==> config.mk <==
export PLATFORM = ihp-sg13g2
export DESIGN_NAME = timer0_count_unit
export DESIGN_NICKNAME = d
export VERILOG_FILES = /design/src/rtl/timer0_count_unit.sv
export SDC_FILE = /design/constraint.sdc
export NUM_CORES = 1
export LEC_CHECK = 0
export CELL_PAD_IN_SITES_DETAIL_PLACEMENT = 0
export CELL_PAD_IN_SITES_GLOBAL_PLACEMENT = 1
export CORE_MARGIN = 20
export CORE_UTILIZATION = 25
export CTS_CLUSTER_DIAMETER = 100
export CTS_CLUSTER_SIZE = 8
export DETAILED_ROUTE_END_ITERATION = 12
export DONT_BUFFER_PORTS = 1
export PLACE_DENSITY = 0.58
export SLEW_MARGIN = 5
export SYNTH_ARGS = -nofsm -noshare
export SYNTH_HDL_FRONTEND = slang
export SYNTH_SLANG_ARGS = --single-unit
==> constraint.sdc <==
create_clock -name sysClock -period 1.1 [get_ports sysClock]
set_clock_uncertainty 0.2 [all_clocks]
set_input_delay 0 -clock sysClock [delete_from_list [all_inputs] [get_ports sysClock]]
set_output_delay 0 -clock sysClock [all_outputs]
set_load 0.02 [all_outputs]
==> src/rtl/timer0_count_unit.sv <==
// Timer/Counter0 counting and flag engine for the ATMega32A emulator.
// A single system clock drives everything. The prescaler taps and the
// synchronised T0 pin edges are turned into a registered one-cycle tick
// enable. The tick advances TCNT0, raises TOV0/OCF0 and drives OC0.
module timer0_count_unit #(
   parameter int PRESCALER_WIDTH = 10,  // >= 10 so the /1024 tap exists
   parameter int SYNC_STAGES     = 2    // >= 2 synchroniser flops on T0
) (
   input  logic       sysClock,
   input  logic       system_reset,
   input  logic [7:0] TCCR_in,
   input  logic [7:0] OCR_in,
   input  logic [7:0] TIMSK_in,
   input  logic [7:0] TCNT_write_data,
   input  logic       TCNT_write_enable,
   input  logic [7:0] TIFR_write_data,
   input  logic       TIFR_write_enable,
   input  logic       ovf_ack,
   input  logic       comp_ack,
   input  logic       prescaler_reset,
   input  logic       T0_pin,
   output logic [7:0] TCNT_out,
   output logic [7:0] TIFR_out,
   output logic       timer_tick,
   output logic       ovf_irq,
   output logic       comp_irq,
   output logic       OC0_out
);

   localparam logic [2:0] CS_STOP  = 3'd0;
   localparam logic [2:0] CS_DIV1  = 3'd1;
   localparam logic [2:0] CS_DIV8  = 3'd2;
   localparam logic [2:0] CS_DIV64 = 3'd3;
   localparam logic [2:0] CS_DIV256  = 3'd4;
   localparam logic [2:0] CS_DIV1024 = 3'd5;
   localparam logic [2:0] CS_T0_FALL = 3'd6;
   localparam logic [2:0] CS_T0_RISE = 3'd7;

   logic [PRESCALER_WIDTH-1:0] presc;
   logic [PRESCALER_WIDTH-1:0] presc_next;
   logic [SYNC_STAGES-1:0]     t0_sync;
   logic                       t0_prev;
   logic                       t0_rise;
   logic                       t0_fall;
   logic                       tick_sel_p0;
   logic                       tick_p1;
   logic [7:0]                 tcnt;
   logic                       cmp_block;
   logic                       tov;
   logic                       ocf;
   logic                       oc0;

   logic [2:0] cs;
   logic [1:0] com;
   logic       ctc_mode;
   logic       at_top;
   logic       at_ocr;
   logic       tick_used;
   logic       match;
   logic       ovf_set;
   logic       tov_clr;
   logic       ocf_clr;
   logic       unused_bits;

   // Register field decode; WGM00=1 is unsupported and falls back to normal.
   assign cs       = TCCR_in[2:0];
   assign com      = TCCR_in[5:4];
   assign ctc_mode = TCCR_in[3] & ~TCCR_in[6];

   assign unused_bits = ^{TCCR_in[7], TIMSK_in[7:2], TIFR_write_data[7:2]};

   // Next prescaler value; PSR10 forces zero for this cycle.
   always_comb begin
      presc_next = presc + 1'b1;
      if (prescaler_reset) begin
         presc_next = '0;
      end
   end

   // Free-running prescaler.
   always_ff @(posedge sysClock) begin
      if (!system_reset) begin
         presc <= '0;
      end else begin
         presc <= presc_next;
      end
   end

   // T0 pin synchroniser plus one delayed copy for edge detection.
   always_ff @(posedge sysClock) begin
      if (!system_reset) begin
         t0_sync <= '0;
         t0_prev <= 1'b0;
      end else begin
         t0_sync <= {t0_sync[SYNC_STAGES-2:0], T0_pin};
         t0_prev <= t0_sync[SYNC_STAGES-1];
      end
   end

   assign t0_rise =  t0_sync[SYNC_STAGES-1] & ~t0_prev;
   assign t0_fall = ~t0_sync[SYNC_STAGES-1] &  t0_prev;

   // Clock-select mux. Prescaler taps look at presc_next so the registered
   // tick lines up with the cycle in which the prescaler shows all ones.
   always_comb begin
      tick_sel_p0 = 1'b0;
      case (cs)
         CS_STOP:    tick_sel_p0 = 1'b0;
         CS_DIV1:    tick_sel_p0 = 1'b1;
         CS_DIV8:    tick_sel_p0 = &presc_next[2:0];
         CS_DIV64:   tick_sel_p0 = &presc_next[5:0];
         CS_DIV256:  tick_sel_p0 = &presc_next[7:0];
         CS_DIV1024: tick_sel_p0 = &presc_next[9:0];
         CS_T0_FALL: tick_sel_p0 = t0_fall;
         CS_T0_RISE: tick_sel_p0 = t0_rise;
         default:    tick_sel_p0 = 1'b0;
      endcase
   end

   // ---- stage p0 -> p1: registered tick enable ----
   always_ff @(posedge sysClock) begin
      if (!system_reset) begin
         tick_p1 <= 1'b0;
      end else begin
         tick_p1 <= tick_sel_p0;
      end
   end

   // A CPU write swallows the tick, so it neither counts nor matches.
   assign at_top    = (tcnt == 8'hFF);
   assign at_ocr    = (tcnt == OCR_in);
   assign tick_used = tick_p1 & ~TCNT_write_enable;
   assign match     = tick_used & at_ocr & ~cmp_block;
   assign ovf_set   = tick_used & at_top;
   assign tov_clr   = (TIFR_write_enable & TIFR_write_data[0]) | ovf_ack;
   assign ocf_clr   = (TIFR_write_enable & TIFR_write_data[1]) | comp_ack;

   // Counter and compare-block bit; CPU write outranks the tick.
   always_ff @(posedge sysClock) begin
      if (!system_reset) begin
         tcnt      <= 8'h00;
         cmp_block <= 1'b0;
      end else if (TCNT_write_enable) begin
         tcnt      <= TCNT_write_data;
         cmp_block <= 1'b1;
      end else if (tick_p1) begin
         cmp_block <= 1'b0;
         if ((ctc_mode && at_ocr) || at_top) begin
            tcnt <= 8'h00;
         end else begin
            tcnt <= tcnt + 8'd1;
         end
      end
   end

   // Interrupt flags; a hardware set wins over a clear in the same cycle.
   always_ff @(posedge sysClock) begin
      if (!system_reset) begin
         tov <= 1'b0;
         ocf <= 1'b0;
      end else begin
         tov <= ovf_set | (tov & ~tov_clr);
         ocf <= match   | (ocf & ~ocf_clr);
      end
   end

   // OC0 pin action on compare match; COM0=0 keeps the pin low.
   always_ff @(posedge sysClock) begin
      if (!system_reset) begin
         oc0 <= 1'b0;
      end else if (com == 2'd0) begin
         oc0 <= 1'b0;
      end else if (match) begin
         case (com)
            2'd1:    oc0 <= ~oc0;
            2'd2:    oc0 <= 1'b0;
            2'd3:    oc0 <= 1'b1;
            default: oc0 <= 1'b0;
         endcase
      end
   end

   assign TCNT_out   = tcnt;
   assign TIFR_out   = {6'b000000, ocf, tov};
   assign timer_tick = tick_p1;
   assign ovf_irq    = tov & TIMSK_in[0];
   assign comp_irq   = ocf & TIMSK_in[1];
   assign OC0_out    = oc0;

endmodule
==> impl_metrics.json, run 1 <==
{
  "synth.most_common_cell": "sg13g2_dfrbpq_1",
  "design.portCount": 68,
  "post-place-ws_ps": -140.6,
  "worstPathCellList": "xor2_1 -> nor4_2 -> nand2_2 -> or3_2 -> buf_1 -> a21oi_2",
  "fanout_violations": 0,
  "tap_cells": 0,
  "syn_avg_cell_area_um2": 15.37,
  "final_critical_path_setup_slack_ps": -125.5,
  "seqPwrFrac": 0.678,
  "place.port_buffers": 0,
  "fin_total_pwr_mw": 1.955,
  "achievable_freq_mhz": 816.0,
  "global_route_wire_length_before_repair_um": 9568,
  "topRoutingLayerUsed": "Metal4",
  "hold_path_class": "in -> reg",
  "grt_overflow_total": 0,
  "max-cap-violations": 0,
  "power.leakage_nw": 438.1,
  "wl_metal3_um": 2809,
  "postLayoutCellArea_um2": 3845,
  "final_core_utilization": 0.3600,
  "avgViaCountPerCell": 4.942,
  "setup_repair_after_global_routing_missed_its_margin": "yes",
  "cts.reportedPaths.clkPinSlew_ps": 50,
  "max-vdd-ir-drop_uv": 3272,
  "postPlaceCellArea_um2": 3184,
  "post_synthesis_cell_type_with_the_largest_combined_area": "sg13g2_dfrbpq_1",
  "ys.warnings.count": 1,
  "critPathLaunchType": "flip-flop",
  "clock_power_share": 0.207,
  "yosys_register_bits": 26,
  "flow.area_growth_from_synthesis_pct": 38.95,
  "finalHoldWorstSlack_ps": -303.2,
  "result_of_the_run": "finished with violations",
  "place_congestion": 0.5660,
  "n_antenna_cell": 0,
  "htree_num_levels": 2,
  "cp_data_required_time_ps": 970,
  "synthTopCellsByCount": "sg13g2_dfrbpq_1, sg13g2_o21ai_1, sg13g2_nor2_1",
  "critical_path_arrival_ps": 1100,
  "detailroute.via_count": 1359,
  "detail_route.drc_violations": 0,
  "critPathBufInv": 1,
  "groute.usage.overall": 0.04163,
  "mappedNetlistArea_um2": 2767,
  "later_pin_clock_latency_in_the_skew_report_ps": 200,
  "worst_setup_path_end_kind": "flip-flop",
  "synth.area.top_cells": "sg13g2_dfrbpq_1, sg13g2_xor2_1, sg13g2_o21ai_1",
  "root_buffer": "sg13g2_buf_4",
  "wl_per_cell_um": 23.59,
  "number_of_global_route_vias_before_repair": 1456,
  "synth_cell_types": 27,
  "failed_checks": "hold timing, setup timing",
  "final_cells": 275,
  "placement_rows": 27,
  "core_box_area_um2": 10680,
  "routed-wl-metal4_um": 34,
  "switching_power_mw": 0.3422,
  "initial_antenna_violation_count": 0,
  "netlist_instances": 180,
  "drt-metal2-wl_um": 3643,
  "synth.top_cell.area_share": 0.4603,
  "clock_path_buffers": 2,
  "fillerInstances": 736,
  "share_of_cells_above_drive_strength_1": 0.1345,
  "worst-path-max-fanout": 3,
  "tritoncts": "built",
  "cp_slowest_stage_delay_ps": 200,
  "dominantRegCellSynth": "sg13g2_dfrbpq_1",
  "net_total_in_the_final_layout": 322,
  "routed_wirelength_um": 6486,
  "postRouteAntennaNets": 0,
  "share_of_synthesized_area_occupied_by_flip_flops_and_latches": 0.4603,
  "numClockSinks": 26,
  "die_h_um": 145.2,
  "die_width_um": 145.2,
  "internal_power_mw": 1.612,
  "floorplan.die_area_um2": 21080,
  "worst_path_dominant_cell_family": "simple AND/OR/NAND/NOR gates",
  "tightestPinTransition_ps": 190.5,
  "critical_path_class": "reg -> reg",
  "power-per-cell-area_nw_per_um2": 508.4,
  "finalHoldViolCount": 10,
  "relSlewSlack": 0.9240,
  "placed_cells_incl_taps": 232,
  "effective_utilization_at_floorplan": 0.2591,
  "timing.final.max_slew_violations": 0,
  "power.share.combinational": 0.115,
  "worst_path_max_delay_cell": "sg13g2_dfrbpq_2",
  "clock_buffers_created_by_tritoncts": 5,
  "drt-initial-drc-count": 21,
  "timing.final.crit_share": 1.114,
  "grt_start_max_net_pins": 16,
  "firstDrtPassIters": 4,
  "hpwl_um": 4780,
  "switching_share": 0.1751,
  "layout_min_cycle_time_ps": 1226,
  "setup_violations": 12
}
[registers in the layout, summed over array words and instances, names as in the netlist]
register,flops
presc,10
tov,1
cmp_block,1
ocf,1
t0_sync,2
TCNT_out,8
timer_tick,1
OC0_out,1
t0_prev,1
[power by group through the flow]
stage,clock [mW],sequential [mW],combinational (mW)
finish,0.405,1.33,0.224
floorplan,0,1.36,0.104
global placement,0,1.34,0.151
detailed placement,0,1.34,0.150
CTS,0.423,1.32,0.198
global route,0.459,1.32,0.248
[worst register-to-register path: stages, from the launching register on]
cell,delay [ps]
sg13g2_dfrbpq_2,200
sg13g2_xor2_1,110
sg13g2_nor4_2,160
sg13g2_nand2_2,90
sg13g2_or3_2,190
sg13g2_buf_1,80
sg13g2_a21oi_2,60
[kinds of logic after synthesis]
family / Yosys count / synth area share
AO/OA/AOI/OAI: 30 / 0.1075
XOR/XNOR: 23 / 0.1207
buffers and inverters: 23 / 0.05311
flip-flops: 26 / 0.4603
other: 2 / 0.005246
AND/OR/NAND/NOR: 76 / 0.2531
[final timing paths]
check	from	endpoint	slack, ps	cells after the start
setup / recovery	TCNT_out[2]	ocf	-130	6
hold reg to reg	cmp_block	cmp_block	130	2
hold / removal	TCNT_write_enable	cmp_block	-300	2
setup reg to reg	TCNT_out[2]	ocf	-130	6
[layout by cell type, fill, tap and decap left out, drive strengths merged]
master       count
or2              1
o21ai           18
and2            10
a21o             1
nand3            6
nor3            10
buf             45
inv             13
nand4            2
nor4             2
a21oi            7
a221oi           4
tiehi           26
and3             1
nor2b            1
dlygate4sd3     30
xor2            13
or3              2
nand3b           4
tielo            6
nand2b           6
nand2           14
nor2            17
xnor2           10
dfrbpq          26
[per-stage QoR]
step / hold slack, ps / TNS [ps]
after floorplan: -110.5 / -956.5
after global placement: -106.2 / -927.4
after detailed placement: -106.1 / -993.4
after CTS: -309.0 / -1026
after global routing: -305.2 / -2196
final: -303.2 / -1026
[per-layer routing]
layer	GRT usage	vias to the layer above
Metal4	0	0
Metal1	-	771
Metal5	0	-
Metal3	0.06615	9
Metal2	0.1049	579
[repair_timing]
action | in CTS | in global routing
hold endpoints to repair | 28 | 13
pin swaps | 11 | 12
setup buffers | 3 | 2
hold buffers | 21 | 9
endpoints found under the setup margin | 14 | 15
resized for setup | 8 | 4
[cell type report]
cell class | instances | area, µm² | area share
multi-input cells | 129 | 1370 | 0.3563
clock inverters | 2 | 10.89 | 0.002832
flip-flops and latches | 26 | 1295 | 0.3370
tie cells | 32 | 232.2 | 0.06041
inverters | 11 | 59.88 | 0.01557
clock buffers | 6 | 79.83 | 0.02076
repair buffers | 69 | 796.5 | 0.2072
No activity file was read; power rests on OpenSTA's default activity.
==> run 2, diff against run 1 <==
PLACE_DENSITY = unset   (was 0.58)
PLACE_DENSITY_LB_ADDON = 0.1   (was unset)
==> impl_metrics.json, run 2 (synthesized netlist as in run 1, its figures left out) <==
{
  "worst_r2r_startpoint": "TCNT_out[1]",
  "setup_violations": 12,
  "critical_path_arrival_ps": 1140,
  "fanout_violations": 0,
  "flow.area_growth_from_synthesis_pct": 38.56,
  "root_buffer": "sg13g2_buf_4",
  "numClockSinks": 26,
  "drt-initial-drc-count": 47,
  "hold_path.startpoint": "TCNT_write_enable",
  "worst_setup_path_end_kind": "flip-flop",
  "max-vdd-ir-drop_uv": 4377,
  "cts.reportedPaths.clkPinSlew_ps": 50,
  "floorplan.die_area_um2": 21080,
  "n_antenna_cell": 0,
  "timing.final.max_slew_violations": 0,
  "setup_total_negative_slack_ps": -1347,
  "final_common_cell": "sg13g2_buf_1",
  "core_box_area_um2": 10680,
  "effective_utilization_at_floorplan": 0.2591,
  "final_critical_path_setup_slack_ps": -160.4,
  "finalHoldWorstSlack_ps": -291.1,
  "placed_cells_incl_taps": 234,
  "ff_latch_area_um2": 1297,
  "final_cells": 276,
  "result_of_the_run": "finished with violations",
  "worstPathCellList": "xor2_1 -> nor4_2 -> nand2_2 -> o21ai_1 -> buf_2 -> o21ai_1",
  "layout_min_cycle_time_ps": 1260,
  "detailroute.via_count": 1341,
  "setup_repair_after_global_routing_missed_its_margin": "yes",
  "grt.metal2_usage": 0.1084,
  "failed_checks": "hold timing, setup timing",
  "cp_data_required_time_ps": 980,
  "largest_register_ffs": 10,
  "tightestPinTransition_ps": 185.8,
  "critPathLaunchType": "flip-flop",
  "power.leakage_nw": 439.1,
  "later_pin_clock_latency_in_the_skew_report_ps": 200,
  "postRouteAntennaNets": 0,
  "critPathMostFrequentCell": "sg13g2_o21ai_1",
  "power-per-cell-area_nw_per_um2": 509.9,
  "r2r.worst_path.cells": 6,
  "grt_overflow_total": 0,
  "htree_num_levels": 2,
  "largest_register": "presc",
  "initial_antenna_violation_count": 0,
  "detail_route.drc_violations": 0,
  "firstDrtPassIters": 4,
  "tap_cells": 0,
  "design.portCount": 68,
  "fin_total_pwr_mw": 1.955,
  "multi_input_area_um2": 1384,
  "grt_busiest_layer": "Metal2",
  "max-cap-violations": 0,
  "cp_slowest_stage_delay_ps": 210,
  "most-common-layout-cells": "sg13g2_buf_1, sg13g2_dlygate4sd3_1, sg13g2_tiehi",
  "groute.usage.overall": 0.04229,
  "hold-path-endpoint": "cmp_block",
  "finalHoldViolCount": 9,
  "clock_path_buffers": 2,
  "number_of_global_route_vias_before_repair": 1497,
  "placement_rows": 27,
  "rr_endpoint": "TCNT_out[5]",
  "min_path_cells": 2,
  "avgViaCountPerCell": 4.859,
  "net_total_in_the_final_layout": 323,
  "use_metal4": 0,
  "routed_wirelength_um": 6408,
  "die_width_um": 145.2,
  "critPathLaunch": "TCNT_out[1]",
  "place.port_buffers": 0,
  "tritoncts": "built",
  "fillerInstances": 722,
  "use_metal3": 0.06582,
  "worst_path_max_delay_cell": "sg13g2_dfrbpq_2",
  "critical_path_class": "reg -> reg",
  "die_h_um": 145.2,
  "hpwl_um": 5020,
  "timing.final.crit_share": 1.146,
  "r2r_slack_ps": -160,
  "grt_start_max_net_pins": 16,
  "relSlewSlack": 0.9259,
  "hold_path_class": "in -> reg",
  "worst-path-max-fanout": 5,
  "share_of_cells_above_drive_strength_1": 0.1558,
  "place_congestion": 0.5379,
  "global_route_wire_length_before_repair_um": 9820,
  "wl_per_cell_um": 23.22,
  "clock_buffers_created_by_tritoncts": 5,
  "achievable_freq_mhz": 793.4
}
==> run 2: metal layers <==
layer   vias up  wire length, µm
Metal5        -                0
Metal4        0               49
Metal3        4             2657
Metal2      565             3700
Metal1      772                -
==> run 2: worst max-delay path by stage <==
stage             endpoint  cells past startpoint
2_1_floorplan      OC0_out                      5
3_3_place_gp   TCNT_out[5]                      6
3_5_place_dp       OC0_out                      5
4_1_cts            OC0_out                      5
5_1_grt        TCNT_out[5]                      6
6_report       TCNT_out[5]                      6
==> run 2: worst max-delay path: cells and delay by family (launching register included) <==
| family | cells | cell delay (ps) |
|---|---|---|
| AND/OR/NAND/NOR | 2 | 270 |
| AO/OA/AOI/OAI | 2 | 220 |
| flip-flops | 1 | 210 |
| buffers and inverters | 1 | 150 |
| XOR/XNOR | 1 | 110 |
==> run 2: final cells by class <==
class,count,area share
repair buffers,70,0.2007
clock inverters,2,0.002840
inverters,11,0.01562
flip-flops and latches,26,0.3384
tie cells,32,0.06058
clock buffers,6,0.02082
multi-input cells,129,0.3611
==> run 2: power by group <==
group	switching [mW]	internal [mW]	total, mW
logic	0.110	0.111	0.221
registers	0.0133	1.31	1.33
clock network	0.224	0.184	0.408
total	0.347	1.61	1.95
==> run 2: repair_timing <==
| item | CTS | global route |
|---|---|---|
| setup endpoints to repair | 14 | 15 |
| setup buffers | 3 | 3 |
| hold endpoints to repair | 28 | 11 |
| gates resized for setup | 9 | 8 |
| pin swaps | 13 | 6 |
| hold buffers | 24 | 3 |
==> run 2: metrics by stage <==
| stage | instance area (µm²) | worst slack (ps) | utilization |
|---|---|---|---|
| after CTS | 3734 | -173.9 | 0.3496 |
| after detailed placement | 3193 | -163.5 | 0.2990 |
| after global placement | 3193 | -138.3 | 0.2990 |
| final | 3834 | -160.4 | 0.3590 |
| after global routing | 3834 | -250.4 | 0.3590 |
| after floorplan | 3012 | -119.7 | - |
==> run 3, diff against run 2 <==
CORE_MARGIN = 25   (was 20)
SKIP_LAST_GASP = 1   (was unset)
==> impl_metrics.json, run 3 (synthesized netlist as in run 1, its figures left out) <==
{
  "result_of_the_run": "finished with violations",
  "failed_checks": "hold timing, setup timing",
  "fanout_violations": 0,
  "clock_buffers_created_by_tritoncts": 5,
  "tightestPinTransition_ps": 206.2,
  "timing.final.max_slew_violations": 0,
  "power-per-cell-area_nw_per_um2": 517.1,
  "avgViaCountPerCell": 5.103,
  "finalHoldViolCount": 11,
  "share_of_cells_above_drive_strength_1": 0.1575,
  "largest_register": "presc",
  "worst_setup_path_end_kind": "flip-flop",
  "clock_path_buffers": 2,
  "place.port_buffers": 0,
  "final_cells": 273,
  "cts.reportedPaths.clkPinSlew_ps": 50,
  "final_common_cell": "sg13g2_buf_1",
  "place_congestion": 0.5327,
  "largest_register_ffs": 10,
  "global_route_wire_length_before_repair_um": 9849,
  "tritoncts": "built",
  "hpwl_um": 5359,
  "grt_start_max_net_pins": 16,
  "cp_slowest_stage_delay_ps": 200,
  "wl_metal3_um": 2819,
  "core_box_area_um2": 10680,
  "most-common-layout-cells": "sg13g2_buf_1, sg13g2_tiehi, sg13g2_dlygate4sd3_1",
  "power.leakage_nw": 445.1,
  "grt_overflow_total": 0,
  "critical_path_class": "reg -> reg",
  "drt-initial-drc-count": 53,
  "fin_total_pwr_mw": 1.940,
  "firstDrtPassIters": 4,
  "die_h_um": 155.2,
  "detail_route.drc_violations": 0,
  "routed-wl-metal4_um": 46,
  "postLayoutCellArea_um2": 3752,
  "achievable_freq_mhz": 775.1,
  "placement_rows": 27,
  "cp_data_required_time_ps": 950,
  "routed_wirelength_um": 6609,
  "later_pin_clock_latency_in_the_skew_report_ps": 200,
  "critical_path_arrival_ps": 1140,
  "worst-path-max-fanout": 4,
  "net_total_in_the_final_layout": 320,
  "tap_cells": 0,
  "design.portCount": 68,
  "final_critical_path_setup_slack_ps": -190.1,
  "postPlaceCellArea_um2": 3188,
  "setup_total_negative_slack_ps": -1650,
  "worst_path_max_delay_cell": "sg13g2_dfrbpq_2",
  "numClockSinks": 26,
  "hold_path_class": "in -> reg",
  "floorplan.die_area_um2": 24090,
  "detailroute.via_count": 1393,
  "wl_per_cell_um": 24.21,
  "n_antenna_cell": 0,
  "root_buffer": "sg13g2_buf_4",
  "timing.final.crit_share": 1.173,
  "die_width_um": 155.2,
  "groute.usage.overall": 0.03754,
  "setup_repair_after_global_routing_missed_its_margin": "yes",
  "drt-metal2-wl_um": 3744,
  "effective_utilization_at_floorplan": 0.2591,
  "setup_violations": 12,
  "critPathLaunchType": "flip-flop",
  "initial_antenna_violation_count": 0,
  "flow.area_growth_from_synthesis_pct": 35.61,
  "worstPathCellList": "xor2_1 -> nor4_2 -> nand2_2 -> or3_2 -> a221oi_1",
  "htree_num_levels": 2,
  "postRouteAntennaNets": 0,
  "number_of_global_route_vias_before_repair": 1457,
  "relSlewSlack": 0.9178,
  "max-vdd-ir-drop_uv": 13150,
  "finalHoldWorstSlack_ps": -299.5,
  "layout_min_cycle_time_ps": 1290,
  "placed_cells_incl_taps": 232,
  "max-cap-violations": 0
}
## run 3: worst paths after layout
path / from / end / slack, ps / depth (start not counted)
setup / recovery: TCNT_out[0] / OC0_out / -190 / 5
hold / removal: TCNT_write_enable / cmp_block / -300 / 2
setup reg to reg: TCNT_out[0] / OC0_out / -190 / 5
hold reg to reg: t0_sync[0] / t0_sync[1] / 70 / 1
## run 3: repair_timing
action	4_1_cts	5_1_grt
setup buffers	8	5
hold buffers	20	1
endpoints found under the setup margin	14	20
endpoints found under the hold margin	28	11
pin swaps	18	14
resized for setup	5	8
## run 3: worst max-delay path, delay by kind of cell, from the launching register on
family,cells,cell delay [ps]
DFF,1,200
xor gates and xnor gates,1,100
AOI/OAI and AO/OA,1,150
and+or+nand+nor,3,500
## run 3: through the flow
stage	setup WS, ps	utilization
finish	-190.1	0.3513
global route	-279.3	0.3513
CTS	-226.5	0.3449
detailed placement	-206.8	0.2985
global placement	-160.5	0.2985
floorplan	-119.7	-
## run 3: power by group
part	total, mW	internal [mW]	switching, mW
combinational	0.217	0.102	0.115
sequential	1.32	1.31	0.0117
clock	0.399	0.184	0.214
total	1.94	1.60	0.340
## run 3: routing by layer
layer,vias to the layer above,GRT usage,part of all wire
Metal1,766,-,-
Metal2,607,0.09555,0.57
Metal3,20,0.05875,0.43
Metal4,0,0,0.0070
Metal5,-,0,0
## run 3: area by class of cell
cell class	instances	area [µm²]
Timing Repair Buffer	67	704.0
Fill cell	715	6927
Multi-Input combinational cell	129	1368
Clock buffer	6	79.83
Clock inverter	2	10.89
Sequential cell	26	1297
Tie cell	32	232.2
Inverter	11	59.88
